This run uses the ASAP7 PDK with modified .lib files. The gates' delay, capacitance and power values were changed, so the results differ from those of the original ASAP7. The other PDK files (.lef, .gds, wire RC) are unchanged.

===== src/rtl/divider_pkg.sv =====
// -----------------------------------------------------------------------------
// divider_pkg
// Shared definitions for the multicycle restoring divider:
//   - div_state_e : FSM state encoding (IDLE / RUN / DONE)
//   - DIV_WIDTH   : default operand width
//   - DIV_CNT_W   : iteration counter width for the default operand width
// -----------------------------------------------------------------------------
package divider_pkg;

    localparam int DIV_WIDTH = 32;
    localparam int DIV_CNT_W = $clog2(DIV_WIDTH + 1);

    typedef enum logic [1:0] {
        IDLE = 2'd0,
        RUN  = 2'd1,
        DONE = 2'd2
    } div_state_e;

endpackage : divider_pkg


===== src/rtl/div_restoring_step.sv =====
// -----------------------------------------------------------------------------
// div_restoring_step
// One combinational iteration of restoring division on unsigned magnitudes.
// Ports:
//   rem_in   [WIDTH-1:0]  partial remainder before this iteration
//   bit_in                next dividend bit shifted into the remainder
//   dvs      [WIDTH-1:0]  divisor magnitude
//   rem_out  [WIDTH-1:0]  partial remainder after this iteration
//   q_bit                 quotient bit produced by this iteration
// -----------------------------------------------------------------------------
module div_restoring_step #(
    parameter int WIDTH = 32
) (
    input  logic [WIDTH-1:0] rem_in,
    input  logic             bit_in,
    input  logic [WIDTH-1:0] dvs,
    output logic [WIDTH-1:0] rem_out,
    output logic             q_bit
);

    logic [WIDTH:0] shifted_s;
    logic [WIDTH:0] trial_s;
    logic [WIDTH:0] result_s;
    logic           fits_s;
    logic           unused_msb_s;

    // Shift-subtract-restore: keep the trial difference only when it does not borrow.
    always_comb begin
        shifted_s = {rem_in, bit_in};
        fits_s    = (shifted_s >= {1'b0, dvs});
        trial_s   = shifted_s - {1'b0, dvs};
        if (fits_s) begin
            result_s = trial_s;
        end else begin
            result_s = shifted_s;
        end
        // The incoming remainder is always below the divisor, so the result
        // is below the divisor too and its top bit is always zero.
        rem_out = result_s[WIDTH-1:0];
        q_bit   = fits_s;
    end

    assign unused_msb_s = result_s[WIDTH];

endmodule : div_restoring_step


===== src/rtl/divider_unit.sv =====
// -----------------------------------------------------------------------------
// divider_unit
// Multicycle restoring divider (DIV / DIVU), one quotient bit per clock.
// Optional build macro: DIVIDER_EARLY_OUT_EN -- finish in one cycle when
// |dividend| < |divisor| (including a zero dividend).
// Ports:
//   clock, reset          rising-edge clock, synchronous active-high reset
//   start                 request, accepted only in IDLE
//   is_signed             1 = two's-complement DIV, 0 = DIVU (sampled with start)
//   dividend, divisor     operands [WIDTH-1:0] (sampled with start)
//   busy                  high while iterating (RUN)
//   done                  one-cycle completion pulse
//   quotient, remainder   results [WIDTH-1:0], held until the next completion
//   div_by_zero           divisor was zero, held with the results
// -----------------------------------------------------------------------------
module divider_unit
    import divider_pkg::*;
#(
    parameter int WIDTH = DIV_WIDTH
) (
    input  logic             clock,
    input  logic             reset,
    input  logic             start,
    input  logic             is_signed,
    input  logic [WIDTH-1:0] dividend,
    input  logic [WIDTH-1:0] divisor,
    output logic             busy,
    output logic             done,
    output logic [WIDTH-1:0] quotient,
    output logic [WIDTH-1:0] remainder,
    output logic             div_by_zero
);

    localparam int CNT_W = $clog2(WIDTH + 1);

    div_state_e       state_q, state_d;
    logic [CNT_W-1:0] cnt_q, cnt_d;
    logic [WIDTH-1:0] rem_q, rem_d;
    logic [WIDTH-1:0] dvd_q, dvd_d;   // dividend magnitude, becomes the raw quotient
    logic [WIDTH-1:0] dvs_q, dvs_d;
    logic             q_neg_q, q_neg_d;
    logic             r_neg_q, r_neg_d;
    logic [WIDTH-1:0] quotient_q, quotient_d;
    logic [WIDTH-1:0] remainder_q, remainder_d;
    logic             dbz_q, dbz_d;

    logic [WIDTH-1:0] mag_dvd_s;
    logic [WIDTH-1:0] mag_dvs_s;
    logic [WIDTH-1:0] step_rem_s;
    logic             step_qbit_s;
    logic [WIDTH-1:0] final_q_s;

    div_restoring_step #(.WIDTH(WIDTH)) u_step (
        .rem_in  (rem_q),
        .bit_in  (dvd_q[WIDTH-1]),
        .dvs     (dvs_q),
        .rem_out (step_rem_s),
        .q_bit   (step_qbit_s)
    );

    // Operand magnitudes; |MIN_INT| wraps to itself, which is correct as unsigned.
    always_comb begin
        if (is_signed && dividend[WIDTH-1]) begin
            mag_dvd_s = -dividend;
        end else begin
            mag_dvd_s = dividend;
        end
        if (is_signed && divisor[WIDTH-1]) begin
            mag_dvs_s = -divisor;
        end else begin
            mag_dvs_s = divisor;
        end
    end

    // Next-state, datapath and result fix-up logic.
    always_comb begin
        state_d     = state_q;
        cnt_d       = cnt_q;
        rem_d       = rem_q;
        dvd_d       = dvd_q;
        dvs_d       = dvs_q;
        q_neg_d     = q_neg_q;
        r_neg_d     = r_neg_q;
        quotient_d  = quotient_q;
        remainder_d = remainder_q;
        dbz_d       = dbz_q;
        final_q_s   = {dvd_q[WIDTH-2:0], step_qbit_s};

        case (state_q)
            IDLE: begin
                if (start) begin
                    dvd_d   = mag_dvd_s;
                    dvs_d   = mag_dvs_s;
                    q_neg_d = is_signed & (dividend[WIDTH-1] ^ divisor[WIDTH-1]);
                    r_neg_d = is_signed & dividend[WIDTH-1];
                    rem_d   = {WIDTH{1'b0}};
                    cnt_d   = CNT_W'(WIDTH);
                    if (divisor == {WIDTH{1'b0}}) begin
                        state_d     = DONE;
                        quotient_d  = {WIDTH{1'b1}};
                        remainder_d = dividend;
                        dbz_d       = 1'b1;
                    end
`ifdef DIVIDER_EARLY_OUT_EN
                    else if (mag_dvd_s < mag_dvs_s) begin
                        // Quotient is zero and the dividend is already the remainder.
                        state_d     = DONE;
                        quotient_d  = {WIDTH{1'b0}};
                        remainder_d = dividend;
                        dbz_d       = 1'b0;
                    end
`endif
                    else begin
                        state_d = RUN;
                    end
                end else begin
                    state_d = IDLE;
                end
            end
            RUN: begin
                rem_d = step_rem_s;
                dvd_d = final_q_s;
                cnt_d = cnt_q - {{(CNT_W-1){1'b0}}, 1'b1};
                if (cnt_q == {{(CNT_W-1){1'b0}}, 1'b1}) begin
                    // Last iteration: register the sign-corrected results so
                    // they are valid during the done cycle.
                    state_d     = DONE;
                    quotient_d  = q_neg_q ? -final_q_s : final_q_s;
                    remainder_d = r_neg_q ? -step_rem_s : step_rem_s;
                    dbz_d       = 1'b0;
                end else begin
                    state_d = RUN;
                end
            end
            DONE: begin
                state_d = IDLE;
            end
            default: begin
                state_d = IDLE;
            end
        endcase
    end

    // State and datapath registers with synchronous reset.
    always_ff @(posedge clock) begin
        if (reset) begin
            state_q     <= IDLE;
            cnt_q       <= {CNT_W{1'b0}};
            rem_q       <= {WIDTH{1'b0}};
            dvd_q       <= {WIDTH{1'b0}};
            dvs_q       <= {WIDTH{1'b0}};
            q_neg_q     <= 1'b0;
            r_neg_q     <= 1'b0;
            quotient_q  <= {WIDTH{1'b0}};
            remainder_q <= {WIDTH{1'b0}};
            dbz_q       <= 1'b0;
        end else begin
            state_q     <= state_d;
            cnt_q       <= cnt_d;
            rem_q       <= rem_d;
            dvd_q       <= dvd_d;
            dvs_q       <= dvs_d;
            q_neg_q     <= q_neg_d;
            r_neg_q     <= r_neg_d;
            quotient_q  <= quotient_d;
            remainder_q <= remainder_d;
            dbz_q       <= dbz_d;
        end
    end

    assign busy        = (state_q == RUN);
    assign done        = (state_q == DONE);
    assign quotient    = quotient_q;
    assign remainder   = remainder_q;
    assign div_by_zero = dbz_q;

endmodule : divider_unit


===== config.mk =====
export PLATFORM = asap7
export DESIGN_NAME = divider_unit
export DESIGN_NICKNAME = d
export VERILOG_FILES = /design/src/rtl/divider_pkg.sv /design/src/rtl/div_restoring_step.sv /design/src/rtl/divider_unit.sv
export SDC_FILE = /design/constraint.sdc
export NUM_CORES = 1
export LEC_CHECK = 0
export BUFFER_PORTS_ARGS = -buffer_cell BUFx2_ASAP7_75t_R
export CAP_MARGIN = 25
export CORE_ASPECT_RATIO = 1.4
export CORE_UTILIZATION = 50
export CORNER = TC
export DETAILED_ROUTE_END_ITERATION = 7
export GPL_TIMING_DRIVEN = 0
export MAX_ROUTING_LAYER = M5
export PLACE_DENSITY = 0.8
export SETUP_SLACK_MARGIN = 30.0
export SLEW_MARGIN = 20
export SYNTH_ARGS = -nofsm -noshare
export SYNTH_HDL_FRONTEND = slang
export SYNTH_SLANG_ARGS = --single-unit
export TC_NLDM_LIB_FILES = /design/modified/asap7sc7p5t_AO_RVT_TT_nldm_211120.lib /design/modified/asap7sc7p5t_INVBUF_RVT_TT_nldm_220122.lib /design/modified/asap7sc7p5t_OA_RVT_TT_nldm_211120.lib /design/modified/asap7sc7p5t_SIMPLE_RVT_TT_nldm_211120.lib /design/modified/asap7sc7p5t_SEQ_RVT_TT_nldm_220123.lib

===== constraint.sdc =====
# times in ps, capacitances in fF
create_clock -name clock -period 1170 [get_ports clock]
set_clock_uncertainty 5 [all_clocks]
set_input_delay 117 -clock clock [delete_from_list [all_inputs] [get_ports clock]]
set_output_delay 117 -clock clock [all_outputs]
set_load 2 [all_outputs]

===== asap7_excerpts/config.mk =====
# From asap7/config.mk (excerpt)
# The design's config.mk overrides what is set with ?=.
export DONT_USE_CELLS          = *x1p*_ASAP7* *xp*_ASAP7*
export DONT_USE_CELLS          += SDF* ICG*
export MIN_ROUTING_LAYER       ?= M2
export MIN_CLK_ROUTING_LAYER   ?= M4
export MAX_ROUTING_LAYER       ?= M7

===== asap7_excerpts/tech.lef =====
# From asap7/lef/asap7_tech_1x_201209.lef (excerpt)
LAYER M1
  TYPE ROUTING ;
  DIRECTION VERTICAL ;
  PITCH 0.036 ;
  WIDTH 0.018 ;
END M1
LAYER M2
  TYPE ROUTING ;
  DIRECTION HORIZONTAL ;
  WIDTH 0.018 ;
  PITCH 0.045 0.036 ;
END M2
LAYER M3
  TYPE ROUTING ;
  DIRECTION VERTICAL ;
  PITCH 0.036 ;
  WIDTH 0.018 ;
END M3
LAYER M4
  TYPE ROUTING ;
  DIRECTION HORIZONTAL ;
  PITCH 0.048 ;
  WIDTH 0.024 ;
END M4
LAYER M5
  TYPE ROUTING ;
  DIRECTION VERTICAL ;
  PITCH 0.048 ;
  WIDTH 0.024 ;
END M5
LAYER M6
  TYPE ROUTING ;
  DIRECTION HORIZONTAL ;
  PITCH 0.064 ;
  WIDTH 0.032 ;
END M6
LAYER M7
  TYPE ROUTING ;
  DIRECTION VERTICAL ;
  PITCH 0.064 ;
  WIDTH 0.032 ;
  TYPE ROUTING ;
  DIRECTION VERTICAL ;
END M7
# From asap7/lef/asap7sc7p5t_28_R_1x_220121a.lef (excerpt)
SITE asap7sc7p5t
  CLASS CORE ;
  SIZE 0.054 BY 0.270 ;
END asap7sc7p5t

===== asap7_excerpts/setRC.tcl =====
# From asap7/setRC.tcl (excerpt)
# kohm/um and fF/um, for estimates until the routed wires are extracted.
set_layer_rc -layer M2 -resistance 4.62311E-02 -capacitance 1.84542E-01
set_layer_rc -layer M3 -resistance 3.63251E-02 -capacitance 1.53955E-01
set_layer_rc -layer M4 -resistance 2.03083E-02 -capacitance 1.89434E-01
set_layer_rc -layer M5 -resistance 1.93005E-02 -capacitance 1.71593E-01
set_layer_rc -layer M6 -resistance 1.18619E-02 -capacitance 1.76146E-01
set_layer_rc -layer M7 -resistance 1.25311E-02 -capacitance 1.47030E-01
set_wire_rc -signal -resistance 3.23151E-02 -capacitance 1.73323E-01
set_wire_rc -clock -resistance 5.13971E-02 -capacitance 1.44549E-01

===== asap7_excerpts/modified/cells.lib =====
/* modified .lib: these are not the original PDK's values */
/* An excerpt, not the whole library; the values are the modified ones that the flow read. It holds,
   for a selection of cell families, the type with the most instances after synthesis (run 1). It
   also covers part of the worst setup path after synthesis (run 1). Some of that path's arcs have
   their delay table, with only the index points near the path's slews and loads. Further tables are
   examples, with their first few index points only. All files have the units and conditions of the
   first. Other cells, attributes and tables are omitted. */
/* /design/modified/asap7sc7p5t_AO_RVT_TT_nldm_211120.lib (modified) */
library (asap7sc7p5t_AO_RVT_TT_nldm_211120) {
  delay_model : table_lookup;
  capacitive_load_unit (1,ff);
  leakage_power_unit : "1pW";
  time_unit : "1ps";
  voltage_unit : "1V";
  input_threshold_pct_fall : 50;
  input_threshold_pct_rise : 50;
  nom_voltage : 0.7;
  output_threshold_pct_fall : 50;
  output_threshold_pct_rise : 50;
  slew_lower_threshold_pct_fall : 10;
  slew_lower_threshold_pct_rise : 10;
  slew_upper_threshold_pct_fall : 90;
  slew_upper_threshold_pct_rise : 90;
  lu_table_template (delay_template_7x7_x1) {
    variable_1 : input_net_transition;
    variable_2 : total_output_net_capacitance;
  }
  cell (AO21x1_ASAP7_75t_R) {
    area : 0.08748;
    leakage_power () {
      value : 89.7864;
    }
    pin (Y) {
      direction : output;
      function : "(A1 * A2) + (B)";
      max_capacitance : 46.08;
      timing () {
        related_pin : "A1";
        timing_sense : positive_unate;
        timing_type : combinational;
        cell_rise (delay_template_7x7_x1) {
          index_1 ("5, 10, 20");
          index_2 ("0.72, 1.44");
          values ( \
            "10.2654, 12.2802", \
            "10.9475, 12.9613", \
            "12.2004, 14.2164" \
          );
        }
      }
    }
    pin (A1) {
      direction : input;
      capacitance : 0.428139;
      rise_capacitance : 0.428139;
      fall_capacitance : 0.421559;
    }
    pin (A2) {
      direction : input;
      capacitance : 0.438915;
      rise_capacitance : 0.438915;
      fall_capacitance : 0.4386;
    }
    pin (B) {
      direction : input;
      capacitance : 0.439467;
      rise_capacitance : 0.434673;
      fall_capacitance : 0.439467;
    }
  }
}
/* /design/modified/asap7sc7p5t_INVBUF_RVT_TT_nldm_220122.lib (modified) */
library (asap7sc7p5t_INVBUF_RVT_TT_nldm_211120) {
  lu_table_template (delay_template_7x7_x1) {
    variable_1 : input_net_transition;
    variable_2 : total_output_net_capacitance;
  }
  cell (BUFx2_ASAP7_75t_R) {
    area : 0.0729;
    leakage_power () {
      value : 117.326;
    }
    pin (Y) {
      direction : output;
      function : "A";
      max_capacitance : 92.16;
      timing () {
        related_pin : "A";
        timing_sense : positive_unate;
        timing_type : combinational;
        cell_rise (delay_template_7x7_x1) {
          index_1 ("10, 20, 40, 80");
          index_2 ("2.88, 5.76, 11.52");
          values ( \
            "13.5562, 17.3123, 24.3319", \
            "15.5641, 19.2364, 26.2543", \
            "18.9344, 22.645, 29.6929", \
            "23.4777, 27.2152, 34.301" \
          );
        }
      }
    }
    pin (A) {
      direction : input;
      capacitance : 0.507565;
      rise_capacitance : 0.507565;
      fall_capacitance : 0.507518;
    }
  }
  cell (INVx1_ASAP7_75t_R) {
    area : 0.04374;
    leakage_power () {
      value : 36.8343;
    }
    pin (Y) {
      direction : output;
      function : "!A";
      max_capacitance : 46.08;
      timing () {
        related_pin : "A";
        timing_sense : negative_unate;
        timing_type : combinational;
        cell_rise (delay_template_7x7_x1) {
          index_1 ("5, 10, 20");
          index_2 ("0.72, 1.44, 2.88");
          values ( \
            "4.55872, 6.49523, 10.2798", \
            "5.74158, 7.66649, 11.4265", \
            "7.65151, 10.0773, 13.9686" \
          );
        }
      }
    }
    pin (A) {
      direction : input;
      capacitance : 0.582732;
      rise_capacitance : 0.582732;
      fall_capacitance : 0.582468;
    }
  }
}
/* /design/modified/asap7sc7p5t_OA_RVT_TT_nldm_211120.lib (modified) */
library (asap7sc7p5t_OA_RVT_TT_nldm_211120) {
  lu_table_template (delay_template_7x7_x1) {
    variable_1 : input_net_transition;
    variable_2 : total_output_net_capacitance;
  }
  cell (OA211x2_ASAP7_75t_R) {
    area : 0.11664;
    leakage_power () {
      value : 223.409;
    }
    pin (Y) {
      direction : output;
      function : "(A1 * B * C) + (A2 * B * C)";
      max_capacitance : 92.16;
      timing () {
        related_pin : "A2";
        timing_sense : positive_unate;
        timing_type : combinational;
        cell_rise (delay_template_7x7_x1) {
          index_1 ("10, 20");
          index_2 ("1.44, 2.88");
          values ( \
            "26.1353, 30.149", \
            "29.0909, 33.1347" \
          );
        }
      }
    }
    pin (A1) {
      direction : input;
      capacitance : 0.453926;
      rise_capacitance : 0.449304;
      fall_capacitance : 0.453926;
    }
    pin (A2) {
      direction : input;
      capacitance : 0.480724;
      rise_capacitance : 0.480485;
      fall_capacitance : 0.480724;
    }
    pin (B) {
      direction : input;
      capacitance : 0.366245;
      rise_capacitance : 0.366245;
      fall_capacitance : 0.360421;
    }
    pin (C) {
      direction : input;
      capacitance : 0.376142;
      rise_capacitance : 0.376142;
      fall_capacitance : 0.368146;
    }
  }
}
/* /design/modified/asap7sc7p5t_SIMPLE_RVT_TT_nldm_211120.lib (modified) */
library (asap7sc7p5t_SIMPLE_RVT_TT_nldm_211120) {
  lu_table_template (delay_template_7x7_x1) {
    variable_1 : input_net_transition;
    variable_2 : total_output_net_capacitance;
  }
  power_lut_template (power_template_7x7_x1) {
    variable_1 : input_transition_time;
    variable_2 : total_output_net_capacitance;
  }
  cell (AND2x2_ASAP7_75t_R) {
    area : 0.08748;
    leakage_power () {
      value : 179.743;
    }
    pin (Y) {
      direction : output;
      function : "(A * B)";
      max_capacitance : 92.16;
      timing () {
        related_pin : "A";
        timing_sense : positive_unate;
        timing_type : combinational;
        cell_rise (delay_template_7x7_x1) {
          index_1 ("5, 10, 20");
          index_2 ("1.44, 2.88, 5.76");
          values ( \
            "20.2102, 23.937, 30.4119", \
            "21.47, 25.1856, 31.6854", \
            "23.8711, 27.5802, 34.0634" \
          );
        }
      }
      internal_power () {
        related_pin : "B";
        rise_power (power_template_7x7_x1) {
          index_1 ("5, 10");
          index_2 ("1.44, 2.88, 5.76");
          values ( \
            "0.210116, 0.219629, 0.229369", \
            "0.206058, 0.215466, 0.22543" \
          );
        }
      }
    }
    pin (A) {
      direction : input;
      capacitance : 0.536492;
      rise_capacitance : 0.536492;
      fall_capacitance : 0.521814;
    }
    pin (B) {
      direction : input;
      capacitance : 0.584217;
      rise_capacitance : 0.583888;
      fall_capacitance : 0.584217;
    }
  }
  cell (MAJx2_ASAP7_75t_R) {
    area : 0.13122;
    leakage_power () {
      value : 249.734;
    }
    pin (Y) {
      direction : output;
      function : "(A * B) + (A * C) + (B * C)";
      max_capacitance : 92.16;
      timing () {
        related_pin : "A";
        timing_sense : positive_unate;
        timing_type : combinational;
        cell_rise (delay_template_7x7_x1) {
          index_1 ("5, 10, 20");
          index_2 ("1.44, 2.88");
          values ( \
            "16.5729, 19.5138", \
            "17.7011, 20.6361", \
            "20.1749, 23.0984" \
          );
        }
      }
    }
    pin (A) {
      direction : input;
      capacitance : 0.60957;
      rise_capacitance : 0.609199;
      fall_capacitance : 0.60957;
    }
    pin (B) {
      direction : input;
      capacitance : 1.15026;
      rise_capacitance : 1.14115;
      fall_capacitance : 1.15026;
    }
    pin (C) {
      direction : input;
      capacitance : 0.97819;
      rise_capacitance : 0.97819;
      fall_capacitance : 0.977342;
    }
  }
  cell (NAND2x1_ASAP7_75t_R) {
    area : 0.08748;
    leakage_power () {
      value : 122.256;
    }
    pin (Y) {
      direction : output;
      function : "(!A) + (!B)";
      max_capacitance : 46.08;
      timing () {
        related_pin : "B";
        timing_sense : negative_unate;
        timing_type : combinational;
        cell_rise (delay_template_7x7_x1) {
          index_1 ("20, 40");
          index_2 ("2.88, 5.76");
          values ( \
            "14.7235, 22.1978", \
            "19.426, 27.1805" \
          );
        }
      }
    }
    pin (A) {
      direction : input;
      capacitance : 0.722834;
      rise_capacitance : 0.722834;
      fall_capacitance : 0.696399;
    }
    pin (B) {
      direction : input;
      capacitance : 0.722942;
      rise_capacitance : 0.721855;
      fall_capacitance : 0.722942;
    }
  }
  cell (NOR2x1_ASAP7_75t_R) {
    area : 0.08748;
    leakage_power () {
      value : 71.3946;
    }
    pin (Y) {
      direction : output;
      function : "(!A * !B)";
      max_capacitance : 46.08;
      timing () {
        related_pin : "A";
        timing_sense : negative_unate;
        timing_type : combinational;
        cell_rise (delay_template_7x7_x1) {
          index_1 ("5, 10, 20");
          index_2 ("0.72, 1.44");
          values ( \
            "6.45732, 8.40936", \
            "7.50346, 9.4709", \
            "9.16443, 11.3537" \
          );
        }
      }
    }
    pin (A) {
      direction : input;
      capacitance : 1.00136;
      rise_capacitance : 0.963743;
      fall_capacitance : 1.00136;
    }
    pin (B) {
      direction : input;
      capacitance : 1.01718;
      rise_capacitance : 1.01718;
      fall_capacitance : 1.01471;
    }
  }
  cell (OR3x1_ASAP7_75t_R) {
    area : 0.08748;
    leakage_power () {
      value : 109.653;
    }
    pin (Y) {
      direction : output;
      function : "(A) + (B) + (C)";
      max_capacitance : 46.08;
      timing () {
        related_pin : "B";
        timing_sense : positive_unate;
        timing_type : combinational;
        cell_fall (delay_template_7x7_x1) {
          index_1 ("5, 10");
          index_2 ("2.88, 5.76");
          values ( \
            "29.1881, 37.3211", \
            "30.0943, 38.2257" \
          );
        }
      }
    }
    pin (A) {
      direction : input;
      capacitance : 0.632915;
      rise_capacitance : 0.632915;
      fall_capacitance : 0.630671;
    }
    pin (B) {
      direction : input;
      capacitance : 0.591776;
      rise_capacitance : 0.579665;
      fall_capacitance : 0.591776;
    }
    pin (C) {
      direction : input;
      capacitance : 0.592082;
      rise_capacitance : 0.578841;
      fall_capacitance : 0.592082;
    }
  }
  cell (OR5x1_ASAP7_75t_R) {
    area : 0.11664;
    pin (Y) {
      direction : output;
      function : "(A) + (B) + (C) + (D) + (E)";
      max_capacitance : 46.08;
      timing () {
        related_pin : "E";
        timing_sense : positive_unate;
        timing_type : combinational;
        cell_fall (delay_template_7x7_x1) {
          index_1 ("5, 10, 20, 40");
          index_2 ("1.44, 2.88");
          values ( \
            "39.4888, 45.2115", \
            "40.3303, 46.0862", \
            "41.8233, 47.5744", \
            "44.3863, 50.1293" \
          );
        }
      }
    }
    pin (A) {
      direction : input;
      capacitance : 0.552827;
      rise_capacitance : 0.552827;
      fall_capacitance : 0.551368;
    }
    pin (B) {
      direction : input;
      capacitance : 0.502544;
      rise_capacitance : 0.490227;
      fall_capacitance : 0.502544;
    }
    pin (C) {
      direction : input;
      capacitance : 0.500766;
      rise_capacitance : 0.488097;
      fall_capacitance : 0.500766;
    }
    pin (D) {
      direction : input;
      capacitance : 0.501441;
      rise_capacitance : 0.489034;
      fall_capacitance : 0.501441;
    }
    pin (E) {
      direction : input;
      capacitance : 0.54136;
      rise_capacitance : 0.528055;
      fall_capacitance : 0.54136;
    }
  }
  cell (XNOR2x2_ASAP7_75t_R) {
    area : 0.16038;
    leakage_power () {
      value : 172.672;
    }
    pin (Y) {
      direction : output;
      function : "(A * B) + (!A * !B)";
      max_capacitance : 92.16;
      timing () {
        related_pin : "A";
        timing_sense : positive_unate;
        timing_type : combinational;
        when : "B";
        cell_rise (delay_template_7x7_x1) {
          index_1 ("5, 10");
          index_2 ("1.44, 2.88, 5.76");
          values ( \
            "16.3112, 19.0639, 23.7913", \
            "17.1712, 19.9236, 24.6519" \
          );
        }
      }
      internal_power () {
        related_pin : "B";
        when : "!A";
        rise_power (power_template_7x7_x1) {
          index_1 ("5, 10, 20");
          index_2 ("1.44, 2.88, 5.76");
          values ( \
            "0.656186, 0.666689, 0.67701", \
            "0.650881, 0.660948, 0.670891", \
            "0.643069, 0.653136, 0.663644" \
          );
        }
      }
    }
    pin (A) {
      direction : input;
      capacitance : 0.836483;
      rise_capacitance : 0.832818;
      fall_capacitance : 0.836483;
    }
    pin (B) {
      direction : input;
      capacitance : 0.808699;
      rise_capacitance : 0.808699;
      fall_capacitance : 0.718762;
    }
  }
}
/* /design/modified/asap7sc7p5t_SEQ_RVT_TT_nldm_220123.lib (modified) */
library (asap7sc7p5t_SEQ_RVT_TT_nldm_220123) {
  lu_table_template (delay_template_7x7) {
    variable_1 : input_net_transition;
    variable_2 : total_output_net_capacitance;
  }
  power_lut_template (passive_power_template_7x1) {
    variable_1 : input_transition_time;
  }
  cell (DFFHQNx1_ASAP7_75t_R) {
    area : 0.2916;
    leakage_power () {
      value : 266.495;
    }
    pin (QN) {
      direction : output;
      function : "IQN";
      max_capacitance : 46.08;
      timing () {
        related_pin : "CLK";
        timing_sense : non_unate;
        timing_type : rising_edge;
        cell_rise (delay_template_7x7) {
          index_1 ("5, 10, 20");
          index_2 ("0.72, 1.44, 2.88");
          values ( \
            "43.6036, 48.1354, 55.5163", \
            "45.2085, 49.7454, 57.1279", \
            "48.2387, 52.7769, 60.1585" \
          );
        }
      }
    }
    pin (CLK) {
      direction : input;
      capacitance : 0.498473;
      rise_capacitance : 0.49819;
      fall_capacitance : 0.498473;
      internal_power () {
        when : "(!D * !QN)";
        fall_power (passive_power_template_7x1) {
          index_1 ("5, 10, 20");
          values ( \
            "0.84354, 0.838495, 0.829824" \
          );
        }
      }
    }
    pin (D) {
      direction : input;
      capacitance : 0.586763;
      rise_capacitance : 0.586763;
      fall_capacitance : 0.583491;
    }
    ff (IQN,IQNN) {
      clocked_on : "CLK";
      next_state : "!D";
    }
  }
}

# results with the modified .lib
Use of the excerpt's cells after synthesis (run 1)
{ "synth_cell_usage": {"columns": ["cell_type", "n", "area_um2"], "rows": [
  ["INVx1", 181, 7.917],
  ["DFFHQNx1", 171, 49.864],
  ["XNOR2x2", 165, 26.463],
  ["BUFx2", 140, 10.206],
  ["AND2x2", 130, 11.372],
  ["AO21x1", 101, 8.835],
  ["OA211x2", 91, 10.614],
  ["NAND2x1", 79, 6.911],
  ["OR3x1", 62, 5.424],
  ["NOR2x1", 33, 2.887],
  ["OR5x1", 11, 1.283],
  ["MAJx2", 6, 0.787],
  ["other types (32)", 522, 64.108],
  ["total", 1692, 206.672]
]} }

Worst setup path after synthesis (run 1), arc by arc
Ideal clock, no wire load.
{ "synth_launch": {"path_type": "in2reg", "port_arrival_ps": 117.0} }
{ "synth_arcs": {"columns": ["cell_type", "pins", "edge_in_out", "in_slew_ps", "fanout", "load_fF", "arc_delay_ps"], "rows": [
  ["OR5x1", "E -> Y", "fall -> fall", 0.0, 4, 2.44, 42.6],
  ["OR4x1", "D -> Y", "fall -> fall", 22.5, 4, 2.59, 39.0],
  ["OR3x1", "C -> Y", "fall -> fall", 21.2, 4, 2.37, 30.7],
  ["OR5x1", "E -> Y", "fall -> fall", 18.1, 4, 2.24, 44.7],
  ["OR4x1", "C -> Y", "fall -> fall", 21.5, 4, 2.61, 38.5],
  ["OR4x1", "D -> Y", "fall -> fall", 21.3, 3, 1.72, 35.7],
  ["OR4x1", "D -> Y", "fall -> fall", 16.7, 3, 2.01, 36.0],
  ["OR2x2", "B -> Y", "fall -> fall", 18.2, 3, 1.86, 21.9],
  ["OR3x1", "B -> Y", "fall -> fall", 10.0, 9, 4.97, 36.0],
  ["NAND2x1", "B -> Y", "fall -> rise", 31.1, 8, 3.94, 20.1],
  ["BUFx2", "A -> Y", "rise -> rise", 26.9, 10, 4.74, 19.1],
  ["OA211x2", "A2 -> Y", "rise -> rise", 15.2, 1, 0.47, 24.9],
  ["OA31x2", "B1 -> Y", "rise -> rise", 9.9, 1, 0.59, 26.0]
]} }
{ "synth_capture": {"arrival_time_ps": 532.3, "required_time_ps": 1146.9, "setup_slack_ps": 614.6} }

# results with the modified .lib
==> results of run 1 <==
==> cells in the mapped netlist (all sizes together), types with 37 or more instances <==
cell type / number
AOI21: 41
NAND2: 79
AO32: 38
OA211: 91
OA21: 83
AO21: 101
DFFHQN: 171
OR2: 43
AND3: 60
AND2: 130
AND4: 37
XNOR2: 166
OR3: 63
INV: 181
BUF: 141
AO221: 58
==> cell families (layout without fill, tap and decap cells) <==
kind of cell               Yosys count  count (layout)  synth area share, %
AOI/OAI and AO/OA                  505             505                 29.3
xor gates and xnor gates           186             186                 14.4
adders and majority gates            7               7                0.480
buffers and inverters              322             487                 8.81
DFF                                171             171                 24.1
and+or+nand+nor                    501             501                 22.9
==> registers in the layout (all words and copies together) (netlist names) <==
signal and count:
state_q 2, q_neg_q 1, dvs_q 32, quotient 32, cnt_q 6, remainder 32, rem_q 32, dvd_q 32
div_by_zero 1, r_neg_q 1
==> metrics by stage <==
| stage | instance area (um^2) | setup WS [ps] | total power, mW | util, % |
|---|---|---|---|---|
| floorplan | 207 | 615 | 0.622 | - |
| global placement | 222 | 553 | 0.671 | 54.5 |
| detailed placement | 222 | 550 | 0.676 | 54.5 |
| CTS | 228 | 594 | 0.887 | 56.1 |
| global route | 228 | 579 | 0.908 | 56.1 |
| finish | 228 | 587 | 0.892 | 56.1 |
==> cell type report <==
class	instances	area (um^2)	share of cell area [%]
Tap cell	176	5.13	2.25
Clock buffer	24	5.90	2.59
Sequential cell	171	49.9	21.9
Multi-Input combinational cell	1199	139	60.8
Timing Repair Buffer	134	9.77	4.28
Buffer	141	10.3	4.51
Inverter	181	7.92	3.47
Clock inverter	7	0.598	0.262
==> metal layers <==
| metal | vias to the layer above | track usage, % |
|---|---|---|
| M1 | 6260 | - |
| M2 | 9036 | 25.8 |
| M3 | 1233 | 31.0 |
| M4 | 205 | 2.15 |
| M5 | 0 | 5.40 |
| M6 | 0 | - |
| M7 | - | - |
==> critical path, stage by stage <==
cell     delay, ps
BUFx2           12
OR5x1           45
OR4x1           41
OR3x1           32
OR5x1           48
OR4x1           42
OR4x1           37
OR4x1           38
OR2x2           26
OR3x1           43
NAND2x1         32
BUFx2           26
BUFx2           24
OA211x2         30
BUFx2           11
==> power by group through the flow <==
stage	Clock, mW	Sequential (mW)	Combinational, mW
after floorplan	0	0.304	0.318
after global placement	0	0.306	0.365
after detailed placement	0	0.306	0.369
after CTS	0.215	0.302	0.370
after global routing	0.220	0.303	0.385
final	0.216	0.302	0.375
==> layout by cell type (no fill, tap or decap), drive strengths merged, types with 5 or more instances in the layout <==
cell / netlist / layout
BUF: 141 / 299
INV: 181 / 188
DFFHQN: 171 / 171
XNOR2: 166 / 166
AND2: 130 / 130
AO21: 101 / 101
OA211: 91 / 91
OA21: 83 / 83
NAND2: 79 / 79
OR3: 63 / 63
AND3: 60 / 60
AO221: 58 / 58
OR2: 43 / 43
AOI21: 41 / 41
AO32: 38 / 38
AND4: 37 / 37
NOR2: 33 / 33
AO22: 24 / 24
XOR2: 20 / 20
OAI21: 18 / 18
AOI211: 18 / 18
OR4: 15 / 15
NAND3: 12 / 12
OR5: 11 / 11
AND5: 11 / 11
AOI221: 8 / 8
NOR3: 7 / 7
MAJ: 6 / 6
AO31: 6 / 6
OAI22: 5 / 5
==> worst paths after layout <==
check / to / slack, ps / from
setup / recovery: remainder[14] / 587 / divisor[3]
hold / removal: remainder[0] / 42 / remainder[0]
setup reg to reg: remainder[25] / 606 / dvs_q[13]
hold reg to reg: remainder[0] / 42 / remainder[0]
==> summary.md, run 1 <==
| Metric | Value |
|---|---|
| Synth Instances | 1692 |
| CP endpoint kind | flop |
| Top FF cell, synth | DFFHQNx1 |
| Fin crit period | 583 ps |
| Fmax achieved | 1720 MHz |
| Unique masters post-synth | 44 |
| Worst-case reg-to-reg path depth | 15 |
| Leading area contributor after synthesis | DFFHQNx1 |
| WS Path Type | input pin to flop |
| Post-DP HPWL | 4.60 mm |
| Worst EP required | 1197 ps |
| Actual slew at the worst max-slew pin | 99.7 ps |
| Reg power frac | 33.8% |
| #FFs+latches synth | 171 |
| Top post-synthesis cells by area | DFFHQNx1 (24%), XNOR2x2 (13%), AND2x2 (5.5%) |
| Routed len/inst | 2.76 um |
| Final Hold Fails | 0 |
| WHS | 41.8 ps |
| WL M4 | 553 um |
| Unrepaired setup endpoints after global routing | false |
| CORE AREA | 407 um^2 |
| Total die area | 500 um^2 |
| TritonRoute pass-1 iters | 5 |
| Comb power frac | 42.0% |
| Max VDD drop | 1.95 mV |
| Netlist Area Pre-Place | 207 um^2 |
| Post-CTS Setup Inserts | 0 |
| CTS tree | done |
| Power Density | 3910 mW/mm^2 |
| Hold Buf Count CTS | 0 |
| Antenna viol nets, final | 0 |
| Residual DRC | 0 |
| Highest routed layer | M5 |
| H-tree levels | 4 |
| Yosys warns | 1 |
| Antenna cells | 0 |
| Layout Nets | 1914 |
| Hold Path Class | flop to flop |
| CP max FO | 10 |
| Routed wl M3 | 3.01 mm |
| Post-CTS Resized | 0 |
| Slew margin rel. | 68.8% |
| RD Place Congestion | 0.731 |
| Dpl cells | 2002 |
| Vias in the first global route | 15000 |
| Outcome | finished clean |
| Detailed Route WL | 5.62 mm |
| CTS Sinks | 171 |
| Clock Latency Late Sink | 47 ps |
| Final Max Tran Viols | 0 |
| Synth top area share | 24.1% |
| Final worst path period share | 49.8% |
| Worst EP arrival | 610 ps |
| Via count | 16700 |
| I/O pin cnt | 135 |
| Clock share of power | 24.2% |
| Post-Layout Cell Count | 2033 |
| Sw Ratio | 29.4% |
| Die span in x | 19.2 um |
| Area growth, synth to finish | 10.4% |
| Clock buffer depth | 2 |
| Clock-pin slew on the worst setup and hold paths | 9 ps |
| Starting Density | 50.8% |
| Port-buffer cells | 134 |
| Largest net degree at the start of global routing | 17 |
| Clock root buffer | BUFx8 |
| Syn_area_per_cell | 0.122 um^2 |
| Int Pwr | 630 uW |
| M2 wire length | 1.73 mm |
| Ratio of cells with drive above 1 in the final layout | 46.6% |
| Initial drt markers | 470 |
| # setup viols final | 0 |
| Fillers | 2084 |
| P_sw | 262 uW |
| Async SR Flop Fraction | 0% |
| Remaining Overflow, GRT | 0 |
| Mapped Nets | 1761 |
| Inserted Clock Buffers | 17 |
| First-pass GRT wire length | 8.23 mm |
| Register area share after synthesis | 24.1% |
| Max-cap violations | 0 |
| Final setup TNS | 0 ps |
| Die Height | 26.1 um |
| P_leak | 220 nW |
| Overall Global Routing Usage | 17.4% |
| Setup crit start kind | input pin |
| Row count | 88 |
| Hold path cells | 1 |
| Drt via density | 8.23 |
No activity file was read; power rests on OpenSTA's default activity.
==> inputs of run 2 (changes only) <==
--- a/config.mk
+++ b/config.mk
@@ -13,7 +13,7 @@
 export DETAILED_ROUTE_END_ITERATION = 7
 export GPL_TIMING_DRIVEN = 0
 export MAX_ROUTING_LAYER = M5
-export PLACE_DENSITY = 0.8
+export PLACE_DENSITY = 0.83
 export SETUP_SLACK_MARGIN = 30.0
 export SLEW_MARGIN = 20
 export SYNTH_ARGS = -nofsm -noshare
==> constraint.sdc (replaced) <==
# times in ps, capacitances in fF
create_clock -name clock -period 510 [get_ports clock]
set_clock_uncertainty 5 [all_clocks]
set_input_delay 51 -clock clock [delete_from_list [all_inputs] [get_ports clock]]
set_output_delay 51 -clock clock [all_outputs]
set_load 2 [all_outputs]
# results with the modified .lib
==> run 2 against run 1 <==
Sequential share of layout area down 1.0 points. Design area is 5.0% higher. Power rose to 2.5 times the previous value. Worst setup slack worse by 580 ps. Register-to-register slack got worse by 600 ps. Largest power group unchanged. Sequential power is 130% higher. Global-route usage up 0.63 points. Sequential cell count unchanged. Core utilization is 2.8 points higher. Die area is the same. Highest routed layer unchanged. Largest cell class unchanged. Clock power grew 130%.
==> summary.md, run 2 (same netlist as run 1, synthesis figures left out) <==
| Metric | Value |
|---|---|
| Die span in x | 19.2 um (unchanged) |
| Dpl cells | 2002 (unchanged) |
| CP endpoint kind | flop (unchanged) |
| Power Density | 9400 mW/mm^2 (was 3910 mW/mm^2) |
| Worst EP arrival | 528 ps (was 610 ps) |
| H-tree levels | 4 (unchanged) |
| # setup viols final | 0 (unchanged) |
| Vias in the first global route | 15700 (was 15000) |
| Routed wl M3 | 3.10 mm (was 3.01 mm) |
| Fin crit period | 502 ps |
| P_leak | 238 nW (was 220 nW) |
| Final Max Tran Viols | 0 (unchanged) |
| Clock Latency Late Sink | 49 ps (was 47 ps) |
| Row count | 88 (unchanged) |
| Clock buffer depth | 2 (unchanged) |
| Antenna cells | 0 (unchanged) |
| Dpl ws | -32.2 ps (was 550 ps) |
| Inserted Clock Buffers | 17 (unchanged) |
| Slew margin rel. | 70.6% (was 68.8%) |
| Routed len/inst | 2.76 um (about the same) |
| Max-cap violations | 0 (unchanged) |
| First-pass GRT wire length | 8.54 mm (was 8.23 mm) |
| Clock-pin slew on the worst setup and hold paths | 11 ps (was 9 ps) |
| Drt via density | 8.20 (was 8.23) |
| Unrepaired setup endpoints after global routing | true (was false) |
| CP max FO | 10 (unchanged) |
| TritonRoute pass-1 iters | 4 (was 5) |
| Final setup margin | 8.08 ps (was 587 ps) |
| Port-buffer cells | 134 (unchanged) |
| RD Place Congestion | 0.748 (was 0.731) |
| Highest-count cells in the layout ignoring fill and taps | BUFx2 (266), INVx1 (180), DFFHQNx1 (168) (was BUFx2 (279), INVx1 (181), DFFHQNx1 (171)) |
| CTS Sinks | 171 (unchanged) |
| Final worst path period share | 98.4% |
| Commonest non-fill, non-tap cell in the layout | BUFx2 (unchanged) |
| Detailed Route WL | 5.89 mm (was 5.62 mm) |
| Antenna viol nets, final | 0 (unchanged) |
| Post-Layout Cell Count | 2135 (was 2033) |
| Final Hold Fails | 0 (unchanged) |
| Clock root buffer | BUFx8 (unchanged) |
| Initial drt markers | 382 (was 470) |
| M2 wire length | 1.77 mm (was 1.73 mm) |
| WS Path Type | flop to flop (was input pin to flop) |
| Hold Path Class | input pin to flop (was flop to flop) |
| Via count | 17500 (was 16700) |
| Area growth, synth to finish | 15.9% (was 10.4%) |
| Largest net degree at the start of global routing | 17 (unchanged) |
| Worst EP required | 536 ps (was 1197 ps) |
| CORE AREA | 407 um^2 (unchanged) |
| Remaining Overflow, GRT | 0 (unchanged) |
| Overall Global Routing Usage | 18.1% (was 17.4%) |
| Ratio of cells with drive above 1 in the final layout | 50.2% (was 46.6%) |
| Outcome | finished clean (unchanged) |
| Hold Buf Count CTS | 0 (unchanged) |
| Starting Density | 50.8% (unchanged) |
| Max VDD drop | 4.54 mV (was 1.95 mV) |
| CTS tree | done (unchanged) |
| Layout Nets | 2015 (was 1914) |
| WL M4 | 694 um (was 553 um) |
| Post-DP HPWL | 4.58 mm (was 4.60 mm) |
| Fmax achieved | 1990 MHz |
| Setup crit start kind | flop (was input pin) |
| Actual slew at the worst max-slew pin | 94.0 ps (was 99.7 ps) |
| Total die area | 500 um^2 (unchanged) |
| Die Height | 26.1 um (unchanged) |
| Residual DRC | 0 (unchanged) |
| I/O pin cnt | 135 (unchanged) |
## run 2: changes by cell type in the layout (fill, tap and decap cells not counted), moves of 4 or more
cell / delta
AND5x1: -5
BUFx2: -13
AND4x1: -4
AND5x2: +5
AND4x2: +4
BUFx3: +104
BUFx6f: +5
INVx5: +5
## run 2: layout make-up
cell class	count	area [um^2]
sequential	171	49.9
clock inverter	12	1.57
clock buffer	20	5.61
tap	176	5.13
inverter	181	7.93
buffer	141	10.7
timing repair buffer	235	18.8
fill	2043	167
multi-input combinational	1199	140
## run 2: through the flow
stage	util, %	instance area [um^2]	power (mW)	hold slack (ps)	setup TNS (ps)
after floorplan	-	207	1.43	39.7	0
after global placement	54.6	222	1.54	41.8	-527
after detailed placement	54.6	222	1.55	41.4	-746
after CTS	58.2	237	2.17	16.4	0
after global routing	58.9	239	2.28	15.3	0
final	58.9	239	2.25	16.4	0
## run 2: power by group
part | total, mW | internal [mW] | switching [mW] | leakage (nW)
sequential | 0.686 | 0.658 | 0.0282 | 44.3
combinational | 1.06 | 0.617 | 0.441 | 185
clock | 0.507 | 0.317 | 0.190 | 8.60
total | 2.25 | 1.59 | 0.658 | 238
## run 2: critical path, stage by stage (launching register included)
cell,delay [ps]
DFFHQNx1,55
XNOR2x2,32
AND4x1,25
AND2x2,26
AO22x1,18
AO21x1,18
OA211x2,35
BUFx2,20
BUFx3,18
OR4x1,38
AOI22x1,17
AND5x2,44
AND5x2,47
AND4x1,36
OA21x2,24
OA31x2,25
## run 2: path summary, 6_finish.rpt
path                                 endpoint  cells past startpoint    startpoint  slack (ps)
worst max-delay path            remainder[30]                     15     rem_q[12]           8
worst max register to register  remainder[30]                     15     rem_q[12]           8
worst min register to register   remainder[8]                      1  remainder[8]          42
worst min-delay path                dvs_q[23]                      3   divisor[23]          16
## run 2: layer usage
| layer | GRT usage [%] | up-vias | share of wire [%] |
|---|---|---|---|
| M7 | - | - | 0 |
| M6 | - | 0 | 0 |
| M5 | 5.31 | 0 | 5.5 |
| M4 | 2.45 | 234 | 12 |
| M3 | 31.6 | 1498 | 53 |
| M2 | 27.4 | 9317 | 30 |
| M1 | - | 6464 | - |
## run 2: repair_timing
item / 4_1_cts / 5_1_grt
pin swaps: 42 / 42
endpoints found under the setup margin: 44 / 26
setup buffers: 77 / 24
resized for setup: 19 / 10
cloned: 0 / 0
